--- src/rtl/pipeline_ctrl.sv ---
// Pipeline sequencer: stage enables/flushes, PC enable and memory request strobes.
// Resolves imem/dmem waits, load-use stalls, EX redirects and halt draining.
//
// state  | meaning
// RUN    | normal fetch and execute
// DRAIN  | halt seen in MEM; fetch stopped, older instructions retire
// HALTED | halt reached WB; everything frozen until reset
module pipeline_ctrl #(
   parameter int MAX_DMEM_WAIT = 1023
) (
   input  logic       CLK,
   input  logic       nRST,
   input  logic       ihit,
   input  logic       dhit,
   input  logic       dREN_EX_MEM,
   input  logic       dWEN_EX_MEM,
   input  logic       dREN_ID_EX,
   input  logic [4:0] Rt_ID_EX,
   input  logic [4:0] Rs_IF_ID,
   input  logic [4:0] Rt_IF_ID,
   input  logic       redirect_EX,
   input  logic       halt_EX_MEM,
   input  logic       halt_MEM_WB,
   output logic       pc_en,
   output logic       enable_IF_ID,
   output logic       enable_ID_EX,
   output logic       enable_EX_MEM,
   output logic       enable_MEM_WB,
   output logic       flush_IF_ID,
   output logic       flush_ID_EX,
   output logic       flush_EX_MEM,
   output logic       imemREN,
   output logic       dmemREN,
   output logic       dmemWEN,
   output logic       dload_capture,
   output logic       halt,
   output logic       mem_timeout
);

   localparam int CW = $clog2(MAX_DMEM_WAIT + 1);
   localparam logic [CW-1:0] WAIT_MAX = CW'(MAX_DMEM_WAIT);
   localparam logic [CW-1:0] WAIT_TC  = CW'(MAX_DMEM_WAIT - 1);

   typedef enum logic [1:0] {
      RUN    = 2'd0,
      DRAIN  = 2'd1,
      HALTED = 2'd2
   } state_t;

   state_t        state, state_nxt;
   logic          ihit_seen, dmem_done;
   logic [CW-1:0] wait_cnt;

   logic mem_op, active, dmem_rd, dmem_wr;
   logic i_ok, d_ok, advance, load_use;

   always_comb begin
      mem_op   = dREN_EX_MEM | dWEN_EX_MEM;
      active   = (state != HALTED);
      dmem_rd  = dREN_EX_MEM & ~dmem_done & active;
      dmem_wr  = dWEN_EX_MEM & ~dmem_done & active;
      i_ok     = ihit | ihit_seen | (state == DRAIN);
      d_ok     = ~mem_op | dhit | dmem_done;
      advance  = i_ok & d_ok & active;
      load_use = dREN_ID_EX & (Rt_ID_EX != 5'd0) &
                 ((Rt_ID_EX == Rs_IF_ID) | (Rt_ID_EX == Rt_IF_ID));
   end

   // Outputs: full freeze unless advancing; reset forces every strobe low.
   always_comb begin
      pc_en         = 1'b0;
      enable_IF_ID  = 1'b0;
      enable_ID_EX  = 1'b0;
      enable_EX_MEM = 1'b0;
      enable_MEM_WB = 1'b0;
      flush_IF_ID   = 1'b0;
      flush_ID_EX   = 1'b0;
      flush_EX_MEM  = 1'b0;
      imemREN       = 1'b0;
      dmemREN       = 1'b0;
      dmemWEN       = 1'b0;
      dload_capture = 1'b0;
      if (nRST) begin
         imemREN       = (state == RUN) & ~ihit_seen;
         dmemREN       = dmem_rd;
         dmemWEN       = dmem_wr;
         dload_capture = dREN_EX_MEM & dhit & ~advance & active;
         if (advance) begin
            pc_en         = 1'b1;
            enable_IF_ID  = 1'b1;
            enable_ID_EX  = 1'b1;
            enable_EX_MEM = 1'b1;
            enable_MEM_WB = 1'b1;
            if (state == DRAIN) begin
               pc_en       = 1'b0;
               flush_IF_ID = 1'b1;
               flush_ID_EX = 1'b1;
            end else if (redirect_EX) begin
               flush_IF_ID = 1'b1;
               flush_ID_EX = 1'b1;
            end else if (load_use) begin
               pc_en        = 1'b0;
               enable_IF_ID = 1'b0;
               flush_ID_EX  = 1'b1;
            end
         end
      end
   end

   always_comb begin
      state_nxt = state;
      case (state)
         RUN:     if (advance && halt_EX_MEM) state_nxt = DRAIN;
         DRAIN:   if (advance && halt_MEM_WB) state_nxt = HALTED;
         HALTED:  state_nxt = HALTED;
         default: state_nxt = RUN;
      endcase
   end

   always_ff @(posedge CLK or negedge nRST) begin
      if (!nRST) begin
         state <= RUN;
         halt  <= 1'b0;
      end else begin
         state <= state_nxt;
         if (state == DRAIN && state_nxt == HALTED) halt <= 1'b1;
      end
   end

   // Sticky handshake flags keep each access from being re-issued while frozen.
   always_ff @(posedge CLK or negedge nRST) begin
      if (!nRST) begin
         ihit_seen <= 1'b0;
         dmem_done <= 1'b0;
      end else if (advance) begin
         ihit_seen <= 1'b0;
         dmem_done <= 1'b0;
      end else if (ihit) begin
         ihit_seen <= 1'b1;
      end else if (mem_op && dhit) begin
         dmem_done <= 1'b1;
      end
   end

   always_ff @(posedge CLK or negedge nRST) begin
      if (!nRST) begin
         wait_cnt    <= '0;
         mem_timeout <= 1'b0;
      end else begin
         if (!mem_op || dhit) begin
            wait_cnt <= '0;
         end else if ((dmem_rd || dmem_wr) && wait_cnt != WAIT_MAX) begin
            wait_cnt <= wait_cnt + CW'(1);
            if (wait_cnt == WAIT_TC) mem_timeout <= 1'b1;
         end
      end
   end

endmodule
--- config.mk ---
export PLATFORM = asap7
export DESIGN_NAME = pipeline_ctrl
export DESIGN_NICKNAME = d
export VERILOG_FILES = /design/src/rtl/pipeline_ctrl.sv
export SDC_FILE = /design/constraint.sdc
export NUM_CORES = 1
export LEC_CHECK = 0
export BUFFER_PORTS_ARGS = -buffer_cell BUFx2_ASAP7_75t_R
export CAP_MARGIN = 40
export CELL_PAD_IN_SITES_DETAIL_PLACEMENT = 1
export CELL_PAD_IN_SITES_GLOBAL_PLACEMENT = 1
export CORE_AREA = 1 1 7.5 7.7
export CORNER = TC
export DETAILED_ROUTE_END_ITERATION = 12
export DIE_AREA = 0 0 8.5 8.7
export GPL_TIMING_DRIVEN = 0
export HOLD_SLACK_MARGIN = 10.0
export MAX_ROUTING_LAYER = M5
export PLACE_DENSITY_LB_ADDON = 0.1
export SLEW_MARGIN = 30
export SYNTH_ARGS = -nofsm -noshare
export SYNTH_HDL_FRONTEND = slang
export SYNTH_SLANG_ARGS = --single-unit
--- constraint.sdc ---
# times in ps, capacitances in fF
create_clock -name CLK -period 300 [get_ports CLK]
set_input_delay 0 -clock CLK [delete_from_list [all_inputs] [get_ports CLK]]
set_output_delay 0 -clock CLK [all_outputs]
set_load 1 [all_outputs]
# ---- Word level (Yosys, flattened, before mapping)
# Cells that the tools add are included.
dict set report word_totals {
  regBits 16
  in_bits 25
  output_inout_bits 14
  elab_cells 87
}
dict set report op_classes {
  n_addsub 1
  eq_ne 9
  n_mux 33
  bitwise_logic 23
  reduce_logical 15
}
# operator count
set op_table {}
lappend op_table {{$mux 1} 28}
lappend op_table {{$mux 10} 2}
lappend op_table {{$and 1x1->1} 12}
lappend op_table {{$add 10x1->10 const B} 1}
lappend op_table {{$eq 10x10->1 const B} 1}
lappend op_table {{$eq 5x5->1} 2}
lappend op_table {{$ne 10x10->1 const B} 1}
lappend op_table {{$or 1x1->1} 6}
lappend op_table {{$pmux 2 s3} 1}
lappend op_table {{$reduce_bool 2->1} 3}
lappend op_table {{$logic_and 1x1->1} 5}
lappend op_table {{$not 1->1} 5}
lappend op_table {{$reduce_bool 5->1} 1}
lappend op_table {{$eq 2x2->1 const B} 2}
lappend op_table {{$mux 2} 2}
lappend op_table {{$reduce_and 3->1} 1}
lappend op_table {{$eq 2x1->1 const B} 1}
lappend op_table {{$logic_not 2->1} 1}
lappend op_table {{$logic_or 1x1->1} 2}
lappend op_table {{$ne 2x1->1 const B} 1}
lappend op_table {{$ne 2x2->1 const B} 1}
lappend op_table {{$reduce_and 2->1} 1}
lappend op_table {{$logic_not 1->1} 1}

# ---- Depth between registers and ports, before layout
# Gate-level depths: netlist (run 1).
dict set report logic_depth {
  depth_word 11
  mapped_depth 5
  ltp_nobuf 5
}

# ---- Worst setup path after synthesis (run 1)
# OpenSTA, ideal clock, no wires.
dict set report synth_path {
  path_type {register to register}
  from {register state[1]}
  to {register wait_cnt[2]}
  t_arrival_ps 229.7
  required_time_ps 281.2
  slack_ps 51.5
  path_stages_with_launch 6
  path_buffers 0
  period_less_slack_ps 248.5
  cell_sequence {DFFASRHQNx1 INVx3 AO211x2 OR4x1 XOR2x2 AND2x2}
}
dict set report synth_between {
  elab_chain_cells 5
  word_cells_on_any_way 6
}
# element line
set synth_lines {}
lappend synth_lines {{start: declaration} 50} ;# state_t state, state_nxt;
lappend synth_lines {{start signal: assignment} 125} ;# state <= state_nxt;
lappend synth_lines {{$ne 2x2->1 *} 59} ;# active = (state != HALTED);
lappend synth_lines {{$and 1x1->1 (on tied branches)} {60, 61}}
lappend synth_lines {{$logic_or 1x1->1 *} 152} ;# end else if ((dmem_rd || dmem_wr) && wait_cnt != WAIT_MAX) begin
lappend synth_lines {{$logic_and 1x1->1 *} 152}
lappend synth_lines {{$reduce_bool 2->1 (no source line) *} --}
lappend synth_lines {{end signal: assignment} 153} ;# wait_cnt <= wait_cnt + CW'(1);
lappend synth_lines {{end: declaration} 52} ;# logic [CW-1:0] wait_cnt;
# Mark *: on every way between the ends. The rest lies on a longest branch, timed or not.
# A chain may end at the register's enable or synchronous reset.

# ---- Final worst setup path (run 1)
dict set report layout_path {
  from {register state[0]}
  to {output pc_en}
}
dict set report layout_between {
  elab_chain_cells 6
  word_cells_on_any_way 8
}
# element line
set layout_lines {}
lappend layout_lines {{$eq 2x1->1} {62, 94}}
lappend layout_lines {{$or 1x1->1} 62} ;# i_ok = ihit | ihit_seen | (state == DRAIN);
lappend layout_lines {{$and 1x1->1 (2 in series)} 64} ;# advance = i_ok & d_ok & active;
lappend layout_lines {{$mux 1 *} 88} ;# if (advance) begin
lappend layout_lines {{$mux 1 *} 83} ;# if (nRST) begin
lappend layout_lines {{end: declaration} 24} ;# output logic pc_en,
# Marked as above.

==> results of run 1 <==
[metrics by stage]
stage | hold slack, ps | instances | utilization (%) | worst slack [ps]
after CTS | 11.0 | 233 | 54.4 | 20.5
after detailed placement | 16.7 | 212 | 50.4 | 37.0
final | 11.8 | 233 | 54.4 | 21.4
after global placement | 16.2 | 212 | 50.4 | 40.4
after global routing | 11.8 | 233 | 54.4 | 14.3
after floorplan | -21.2 | 127 | - | 51.5
[power groups by stage]
stage	clock network (mW)	logic, mW	registers, mW
floorplan	0	0.0726	0.0631
global placement	0	0.0994	0.0640
detailed placement	0	0.100	0.0643
CTS	0.0428	0.112	0.0617
global route	0.0448	0.117	0.0621
finish	0.0419	0.111	0.0617
[worst reg2reg max path, stage by stage (launching register included)]
cell	delay [ps]
DFFASRHQNx1	76
OR4x1	36
NOR2x1	25
OR4x1	52
XOR2x2	39
AND2x2	19
[cells by family after synthesis]
kind of cell	after synthesis
AND/OR/NAND/NOR	48
AO/OA/AOI/OAI	21
flip-flops	16
XOR/XNOR	13
buffers and inverters	12
other	2
[metal layers]
metal	up-vias	part of all wire, %	global-route usage, %
M7	-	0	-
M5	0	5.7	2.95
M4	25	8.1	2.91
M3	61	51	13.5
M1	521	-	-
M6	0	0	-
M2	709	35	13.0
[how the worst max path moves through the flow]
stage,start,endpoint,slack [ps]
after global placement,state[1],wait_cnt[2],40
after floorplan,state[1],wait_cnt[2],52
after CTS,state[0],pc_en,20
after global routing,state[0],pc_en,14
final,state[0],pc_en,21
after detailed placement,state[1],wait_cnt[2],37
[synthesized netlist by cell type, drive strengths merged (2+ instances only)]
master and n:
OA21 4, OR5 4, AND3 7, OA211 2
NOR3 2, XOR2 13, OR3 2, AO21 6
OR4 5, BUF 5, AOI21 2, DFFASRHQN 16
NOR2 4, INV 7, OR2 4, AND4 3
AND2 7, NAND2 9, OAI21 3
[area by class of cell]
type,instances,area (um^2),area share (%)
Tie cell,17,0.744,3.28
Sequential cell,16,6.07,26.8
Multi-Input combinational cell,82,9.36,41.3
Clock buffer,4,0.394,1.74
Timing Repair Buffer,54,3.97,17.5
Buffer,5,0.379,1.67
Tap cell,48,1.40,6.18
Inverter,7,0.335,1.48
[state kept, by name, indices dropped and copies added (netlist names)]
signal / cells
mem_timeout: 1
dmem_done: 1
state: 2
ihit_seen: 1
wait_cnt: 10
halt: 1
[timing repair]
item,in CTS,in global routing
endpoints found under the setup margin,1,0
hold buffers,15,0
setup buffers,2,0
endpoints found under the hold margin,30,0
==> out/qor.yml, run 1 <==
grt_pass1_vias: 1426
ios: 39
ctsLongestPathBuffers: 2
grt_pass1_wl_um: 613
setup_viol_count_final: 0
dr.first_iter.drc_count: 18
critical_path.startpoint_type: "register"
place.gp.congestion: 0.552
grt_overflow_total: 0
hold_violations: 0
end_kind: "output port"
clk_latency_ps: 45
synth_top_cell_by_area: "DFFASRHQNx1"
synth.distinct_cells: 31
netlist_area_um2: 16.2
worst_path_largest_cell_delay_ps: 59
finalNetCount: 211
cts_resized: 0
final_cell_area_um2: 22.6
tightest_slew_ps: 71.4
wirelength_um: 370
r2r-start: "wait_cnt[4]"
start_util_pct: 39.0
worstSetupPathDepth: 6
track_usage_pct: 8.62
synthSimpleGateAreaFrac_pct: 29.6
postPlaceCellArea_um2: 21.0
syn_avg_cell_area_um2: 0.145
final.period_utilization_pct: 92.9
wl_m3_um: 188
vdd_drop_max_uv: 1680
min_to: "ihit_seen"
critPathBufInv: 2
synthFlopType: "DFFASRHQNx1"
cp.required_ps: 300
p_leak_nw: 15.9
p_int_uw: 133
yosys-top-cells-area: "DFFASRHQNx1, XOR2x2, NAND2x1, AND3x1, AND2x2"
period_minus_slack_ps: 279
final_common_cell: "BUFx2"
ctsRootBufferMaster: "BUFx2"
num-fill-cells: 305
reg2regPathDepth: 5
io_buffers: 37
crit_fanout: 8
synth-xor-area-share_pct: 12.8
ys_ff_latch: 16
critical_path_class: "reg2out"
wl_m4_um: 30
switching_share_pct: 38.0
coreArea_um2: 41.6
wl_m2_um: 129
antennaDiodeCount: 0
vias: 1316
die_y_um: 8.70
syn_inst: 112
cts.clk_slew.worst_paths_ps: 30
max_freq_ghz: 3.59
r2r-end: "wait_cnt[2]"
setup-tns-final_ps: 0
slowest_stage: "DFFASRHQNx1"
clock-sinks: 16
grt_max_degree: 17
area_delta_synth_final_pct: 39.5
synth_compound_area_share_pct: 15.3
rrSetupSlack_ps: 40
drive_gt1_share_pct: 53.0
cts_tree: "built"
status: "finished, final reports clean"
path_cells: "BUFx3, AND3x1, AOI221x1, AND2x4, OA211x2, BUFx2"
finalClockSkew_ps: 4.94
yosysSeqAreaShare_pct: 37.4
slew_viol_final: 0
maxSlewHeadroom_pct: 77.7
power_uw: 215
synth_comb_area_leader: "simple AND/OR/NAND/NOR gates"
combPwrFrac_pct: 51.8
cts-buffers-inserted: 3
htree_num_levels: 1
dieArea_um2: 74.0
critPathTopFamily: "simple AND/OR/NAND/NOR gates"
synthAdderAreaFrac_pct: 0
cap_viol_max_count: 0
p_clk_share_pct: 19.5
final_cell_mix: "BUFx2, DFFASRHQNx1, TIEHIx1, XOR2x2, NAND2x1"
num_rows: 24
min_path_cells: 5
hpwlAfterDp_um: 281
cellPowerDensity_nw_per_um2: 9500
drc: 0
seq_power_share_pct: 28.7
routed_via_density: 5.65
min_from: "ihit"
wl_per_cell_um: 1.59
hp-class: "in2reg"
drt_first_pass_iters: 3
rsz0062_at_grt: "no"
async_flop_share_pct: 100
arrival_ps: 279
die_x_um: 8.50
power.switching_uw: 81.6
antenna_left: 0
yosysWarnings: 1
synth_top_cell_area_share_pct: 37.4
Note: power is estimated with default switching activity, not from simulation.
==> run 2, diff against run 1 <==
- MAX_ROUTING_LAYER: M5 -> default
==> run 2 against run 1 <==
  * Critical path depth is the same
  * Flip-flop and latch count unchanged
  * Clock power barely moved
  * Critical path type unchanged
==> out/qor.yml, run 2 (synthesis results as in run 1) <==
status: "finished, final reports clean"  # unchanged
tightest_slew_ps: 71.0  # was 71.4 ps
ctsLongestPathBuffers: 2  # unchanged
final_cell_area_um2: 22.6  # unchanged
cellPowerDensity_nw_per_um2: 9500  # about the same
dr.first_iter.drc_count: 18  # unchanged
timing.final.ws_setup_ps: 21.9  # was 21.4 ps
ctsRootBufferMaster: "BUFx2"  # unchanged
critical_path_class: "reg2out"  # unchanged
critPathTopFamily: "simple AND/OR/NAND/NOR gates"  # unchanged
regMostFlops: "wait_cnt"  # unchanged
multi_input_area_um2: 9.36  # unchanged
path_cells: "BUFx3, AND3x1, AOI221x1, AND2x4, OA211x2, BUFx2"  # unchanged
dieArea_um2: 74.0  # unchanged
final_cell_mix: "BUFx2, DFFASRHQNx1, TIEHIx1, XOR2x2, NAND2x1"  # unchanged
setup_viol_count_final: 0  # unchanged
num_rows: 24  # unchanged
wl_m3_um: 182  # was 188 um
cts_tree: "built"  # unchanged
p_leak_nw: 15.9  # unchanged
cap_viol_max_count: 0  # unchanged
vias: 1307  # was 1316
rsz0062_at_grt: "no"  # unchanged
drive_gt1_share_pct: 53.0  # unchanged
dp.cells: 212  # unchanged
maxSlewHeadroom_pct: 77.8  # was 77.7%
wl_per_cell_um: 1.58  # was 1.59 um
crit_fanout: 8  # unchanged
ios: 39  # unchanged
io_buffers: 37  # unchanged
grt_max_degree: 17  # unchanged
cts.clk_slew.worst_paths_ps: 30  # about the same
cp.required_ps: 300  # about the same
hp-class: "in2reg"  # unchanged
wl_m2_um: 125  # was 129 um
finalClockSkew_ps: 4.95  # was 4.94 ps
clk_latency_ps: 45  # about the same
num-fill-cells: 305  # unchanged
wirelength_um: 368  # was 370 um
end_kind: "output port"  # unchanged
slowest_stage: "DFFASRHQNx1"  # unchanged
period_minus_slack_ps: 278  # was 279 ps
htree_num_levels: 1  # unchanged
worst_path_largest_cell_delay_ps: 59  # about the same
critical_path.startpoint_type: "register"  # unchanged
finalNetCount: 211  # unchanged
drt_first_pass_iters: 3  # unchanged
hpwlAfterDp_um: 281  # unchanged
clock-sinks: 16  # unchanged
grt_pass1_wl_um: 610  # was 613 um
wl_m4_um: 34  # was 30 um
antennaDiodeCount: 0  # unchanged
cts-buffers-inserted: 3  # unchanged
top_regs: "wait_cnt x10, state x2"  # unchanged
largest_register_ffs: 10  # unchanged
hold_violations: 0  # unchanged
arrival_ps: 278  # was 279 ps
die_x_um: 8.50  # unchanged
whs_ps: 11.9  # was 11.8 ps
start_util_pct: 39.0  # unchanged
area_delta_synth_final_pct: 39.5  # unchanged
seqCellArea_um2: 6.07  # unchanged
vdd_drop_max_uv: 1680  # about the same
setup-tns-final_ps: 0  # unchanged
place_ws_ps: 37.0  # about the same
drc: 0  # unchanged
place.gp.congestion: 0.502  # was 0.552
grt_pass1_vias: 1425  # was 1426
antenna_left: 0  # unchanged
critPathBufInv: 2  # unchanged
coreArea_um2: 41.6  # unchanged
final_common_cell: "BUFx2"  # unchanged
final.period_utilization_pct: 92.7  # was 92.9%
max_freq_ghz: 3.60  # was 3.59 GHz
instances_no_fill: 233  # unchanged
slew_viol_final: 0  # unchanged
routed_via_density: 5.61  # was 5.65
die_y_um: 8.70  # unchanged
grt_overflow_total: 0  # unchanged
postPlaceCellArea_um2: 21.0  # unchanged
track_usage_pct: 6.62  # was 8.62%
==> run 2: cell counts in the layout (fill, tap and decap cells not counted) <==
Identical to the previous run, type by type.
==> run 2: final cells by class <==
cell class                 instances  area share [%]
multi-input combinational         82            41.3
sequential                        16            26.8
timing repair buffer              54            17.5
tap                               48            6.18
tie                               17            3.28
clock buffer                       4            1.74
buffer                             5            1.67
inverter                           7            1.48
==> run 2: tightest hold or removal path: stages <==
cell	delay (ps)
BUFx2	15
BUFx2	17
BUFx2	17
INVx1	15
AOI21x1	12
==> run 2: routing by layer <==
layer / up-vias / track usage, % / share of wire, %
M7: - / 0 / 0
M6: 0 / 0 / 0
M5: 0 / 3.42 / 7.1
M4: 25 / 3.38 / 9.2
M3: 59 / 13.1 / 49
M2: 702 / 12.6 / 34
M1: 521 / - / -
==> run 2: report_power, final <==
group	total (mW)	switching [mW]	internal (mW)	leakage, nW
sequential	0.0617	0.00706	0.0547	2.41
clock	0.0418	0.0204	0.0214	0.443
combinational	0.111	0.0541	0.0573	13.1
==> run 2: final timing paths <==
check	from	endpoint	slack (ps)	cells after the start
worst max-delay path	state[0]	pc_en	22	6
worst max register to register	wait_cnt[4]	wait_cnt[2]	40	5
worst min register to register	wait_cnt[9]	wait_cnt[9]	60	1
min in group asynchronous	nRST	wait_cnt[1]	19	4
worst min-delay path	ihit	ihit_seen	12	5
max in group asynchronous	nRST	wait_cnt[7]	254	4
==> run 2: timing repair <==
action,in CTS,in global routing
resized for setup,0,0
setup buffers,2,0
setup endpoints to repair,1,0
hold buffers,15,0
endpoints found under the hold margin,30,0
==> run 2: metrics by stage <==
step                      util, %  power, mW
after floorplan                 -      0.136
after global placement       50.4      0.163
after detailed placement     50.4      0.165
after CTS                    54.4      0.216
after global routing         54.4      0.224
final                        54.4      0.215
==> run 3, diff against run 2 <==
- ABC_AREA: default -> 1
- CORE_AREA: 1 1 7.5 7.7 -> 1 1 8.2 8.4
- DIE_AREA: 0 0 8.5 8.7 -> 0 0 9.2 9.4
==> run 3 against run 2 <==
  * Flip-flop and latch count stayed put
  * Largest cell class unchanged
  * Sequential share of layout area is 4.3 points lower
  * Largest power group unchanged
  * Core utilization is 2.5 points lower
  * Synthesized cell count is 41% higher
  * Final area is 19% higher
  * Final cell count is 21% higher
  * Critical path depth is 2 higher
==> out/qor.yml, run 3 <==
clock-sinks: 16  # unchanged
crit_start: "state[0]"  # unchanged
wl_per_cell_um: 1.48  # was 1.58 um
max_freq_ghz: 3.57  # was 3.60 GHz
ys_ff_latch: 16  # unchanged
largest_register_ffs: 10  # unchanged
r2r-end: "wait_cnt[4]"  # was wait_cnt[2]
die_y_um: 9.40  # was 8.70 um
ios: 39  # unchanged
clk_latency_ps: 44  # was 45 ps
routed_via_density: 5.46  # was 5.61
synth.distinct_cells: 26  # was 31
syn_inst: 158  # was 112
hpwlAfterDp_um: 352  # was 281 um
io_buffers: 37  # unchanged
critical_path_class: "reg2out"  # unchanged
final_cell_mix: "BUFx2, INVx1, NOR2x1, DFFASRHQNx1, TIEHIx1"  # was BUFx2, DFFASRHQNx1, TIEHIx1, XOR2x2, NAND2x1
setup-tns-final_ps: 0  # unchanged
crit_fanout: 6  # was 8
cp.required_ps: 300  # about the same
ctsLongestPathBuffers: 2  # unchanged
arrival_ps: 280  # was 278 ps
grt_max_degree: 17  # unchanged
antenna_left: 0  # unchanged
hp-class: "in2reg"  # unchanged
finalClockSkew_ps: 4.20  # was 4.95 ps
place.gp.congestion: 0.529  # was 0.502
drc: 0  # unchanged
start_util_pct: 39.7  # was 39.0%
async_flop_share_pct: 100  # unchanged
reg2regPathDepth: 8  # was 5
num-fill-cells: 398  # was 305
cellPowerDensity_nw_per_um2: 9010  # was 9500 nW/um^2
cap_viol_max_count: 0  # unchanged
cts-buffers-inserted: 3  # unchanged
power_uw: 243  # was 215 uW
track_usage_pct: 6.52  # was 6.62%
slew_viol_final: 0  # unchanged
num_rows: 27  # was 24
r2r-start: "state[1]"  # was wait_cnt[4]
seqCellArea_um2: 6.07  # unchanged
hold_violations: 0  # unchanged
period_minus_slack_ps: 280  # was 278 ps
maxSlewHeadroom_pct: 72.6  # was 77.8%
area_delta_synth_final_pct: 30.7  # was 39.5%
vias: 1540  # was 1307
top_regs: "wait_cnt x10, state x2"  # unchanged
grt_pass1_wl_um: 727  # was 610 um
vdd_drop_max_uv: 2130  # was 1680 uV
multi_input_area_um2: 12.8  # was 9.36 um^2
cts_tree: "built"  # unchanged
finalNetCount: 255  # was 211
final.period_utilization_pct: 93.3  # was 92.7%
yosysWarnings: 1  # unchanged
die_x_um: 9.20  # was 8.50 um
min_path_cells: 5  # unchanged
min_to: "wait_cnt[6]"  # was ihit_seen
dr.first_iter.drc_count: 10  # was 18
yosys-top-cells-area: "DFFASRHQNx1, AOI21x1, NAND3x1, NOR2x1, XNOR2x2"  # was DFFASRHQNx1, XOR2x2, NAND2x1, AND3x1, AND2x2
dp.cells: 264  # was 212
p_leak_nw: 18.3  # was 15.9 nW
coreArea_um2: 52.0  # was 41.6 um^2
htree_num_levels: 1  # unchanged
min_from: "dWEN_EX_MEM"  # was ihit
instances_no_fill: 282  # was 233
synth.most_common_cell: "INVx1"  # was DFFASRHQNx1
wirelength_um: 418  # was 368 um
tightest_slew_ps: 87.6  # was 71.0 ps
status: "finished, final reports clean"  # unchanged
yosysSeqAreaShare_pct: 29.4  # was 37.4%
dieArea_um2: 86.5  # was 74.0 um^2
setup_viol_count_final: 0  # unchanged
syn_avg_cell_area_um2: 0.131  # was 0.145 um^2
synth_commonest_cells: "INVx1, DFFASRHQNx1, NOR2x1"  # was DFFASRHQNx1, XOR2x2, NAND2x1
synth_top_cell_by_area: "DFFASRHQNx1"  # unchanged
drt_first_pass_iters: 2  # was 3
end_kind: "output port"  # unchanged
netlist_area_um2: 20.6  # was 16.2 um^2
critical_path.startpoint_type: "register"  # unchanged
regMostFlops: "wait_cnt"  # unchanged
rrSetupSlack_ps: 34  # was 40 ps
ctsRootBufferMaster: "BUFx2"  # unchanged
grt_overflow_total: 0  # unchanged
synth_top_cell_area_share_pct: 29.4  # was 37.4%
rsz0062_at_grt: "no"  # unchanged
grt_pass1_vias: 1697  # was 1425
final_common_cell: "BUFx2"  # unchanged
cts.clk_slew.worst_paths_ps: 30  # about the same
synthFlopType: "DFFASRHQNx1"  # unchanged
drive_gt1_share_pct: 43.4  # was 53.0%
antennaDiodeCount: 0  # unchanged
-- run 3: cell types whose count changed in the layout (fill, tap and decap cells not counted), sizes merged, moves of 6 or more --
cell,change
NAND3,+9
NOR2,+17
XNOR2,+8
AOI21,+13
XOR2,-6
INV,+22
OAI21,+7
-- run 3: worst max-delay path by stage --
stage,to,slack [ps],cells after the start
after floorplan,wait_cnt[0],66,7
after global placement,enable_MEM_WB,43,7
after detailed placement,enable_ID_EX,41,8
after CTS,enable_ID_EX,4,7
after global routing,enable_ID_EX,8,8
final,enable_ID_EX,20,8
-- run 3: cells by family (layout without fill, tap and decap cells) --
| logic type | after synthesis | after routing | synth area share (%) |
|---|---|---|---|
| simple gates | 58 | 58 | 31.3 |
| compound gates | 34 | 34 | 18.8 |
| buf+inv | 33 | 88 | 8.41 |
| flops | 16 | 16 | 29.4 |
| xor+xnor | 15 | 15 | 11.7 |
| other cells | 2 | 17 | 0.424 |
-- run 3: timing repair --
item,in CTS,in global routing
hold buffers,12,0
hold endpoints to repair,24,0
setup endpoints to repair,2,2
gates resized for setup,1,0
pin swaps,0,1
setup buffers,2,1
-- run 3: layer usage --
| layer | part of all wire [%] | vias up | track usage, % | routed length [um] |
|---|---|---|---|---|
| M1 | - | 621 | - | - |
| M2 | 35 | 833 | 11.9 | 146 |
| M3 | 51 | 56 | 14.2 | 213 |
| M4 | 6.5 | 30 | 2.47 | 27 |
| M5 | 7.4 | 0 | 3.09 | 31 |
| M6 | 0 | 0 | 0 | 0 |
| M7 | 0 | - | 0 | 0 |
-- run 3: worst max-delay path, cell delays in order (launching register included) --
cell         delay [ps]
DFFASRHQNx1          69
INVx2                20
NOR2x1               15
OA21x2               31
NOR2x2               24
NAND2x2              23
INVx2                14
BUFx2                19
BUFx2                18
-- run 3: final cells by class --
type	count	area share (%)
plain buffers	4	1.35
clock buffers	3	0.811
inverters	29	5.08
tie cells	17	2.76
multi-input cells	107	47.5
repair buffers	52	14.2
well taps	54	5.84
flip-flops and latches	16	22.5
-- run 3: where the power goes --
group	total, mW	leakage [nW]	switching [mW]	internal, mW
registers	0.0619	2.42	0.00807	0.0538
logic	0.151	15.7	0.0866	0.0645
clock network	0.0300	0.205	0.0195	0.0105
-- run 3: stage by stage --
stage	instance area, um^2	utilization, %	hold slack [ps]	setup WS, ps
final	27.0	51.9	13.2	20.1
after global routing	27.0	51.9	15.4	8.11
after CTS	26.9	51.7	14.8	4.16
after detailed placement	25.6	49.2	18.5	41.1
after global placement	25.6	49.2	18.3	43.4
after floorplan	21.3	-	-21.2	65.9
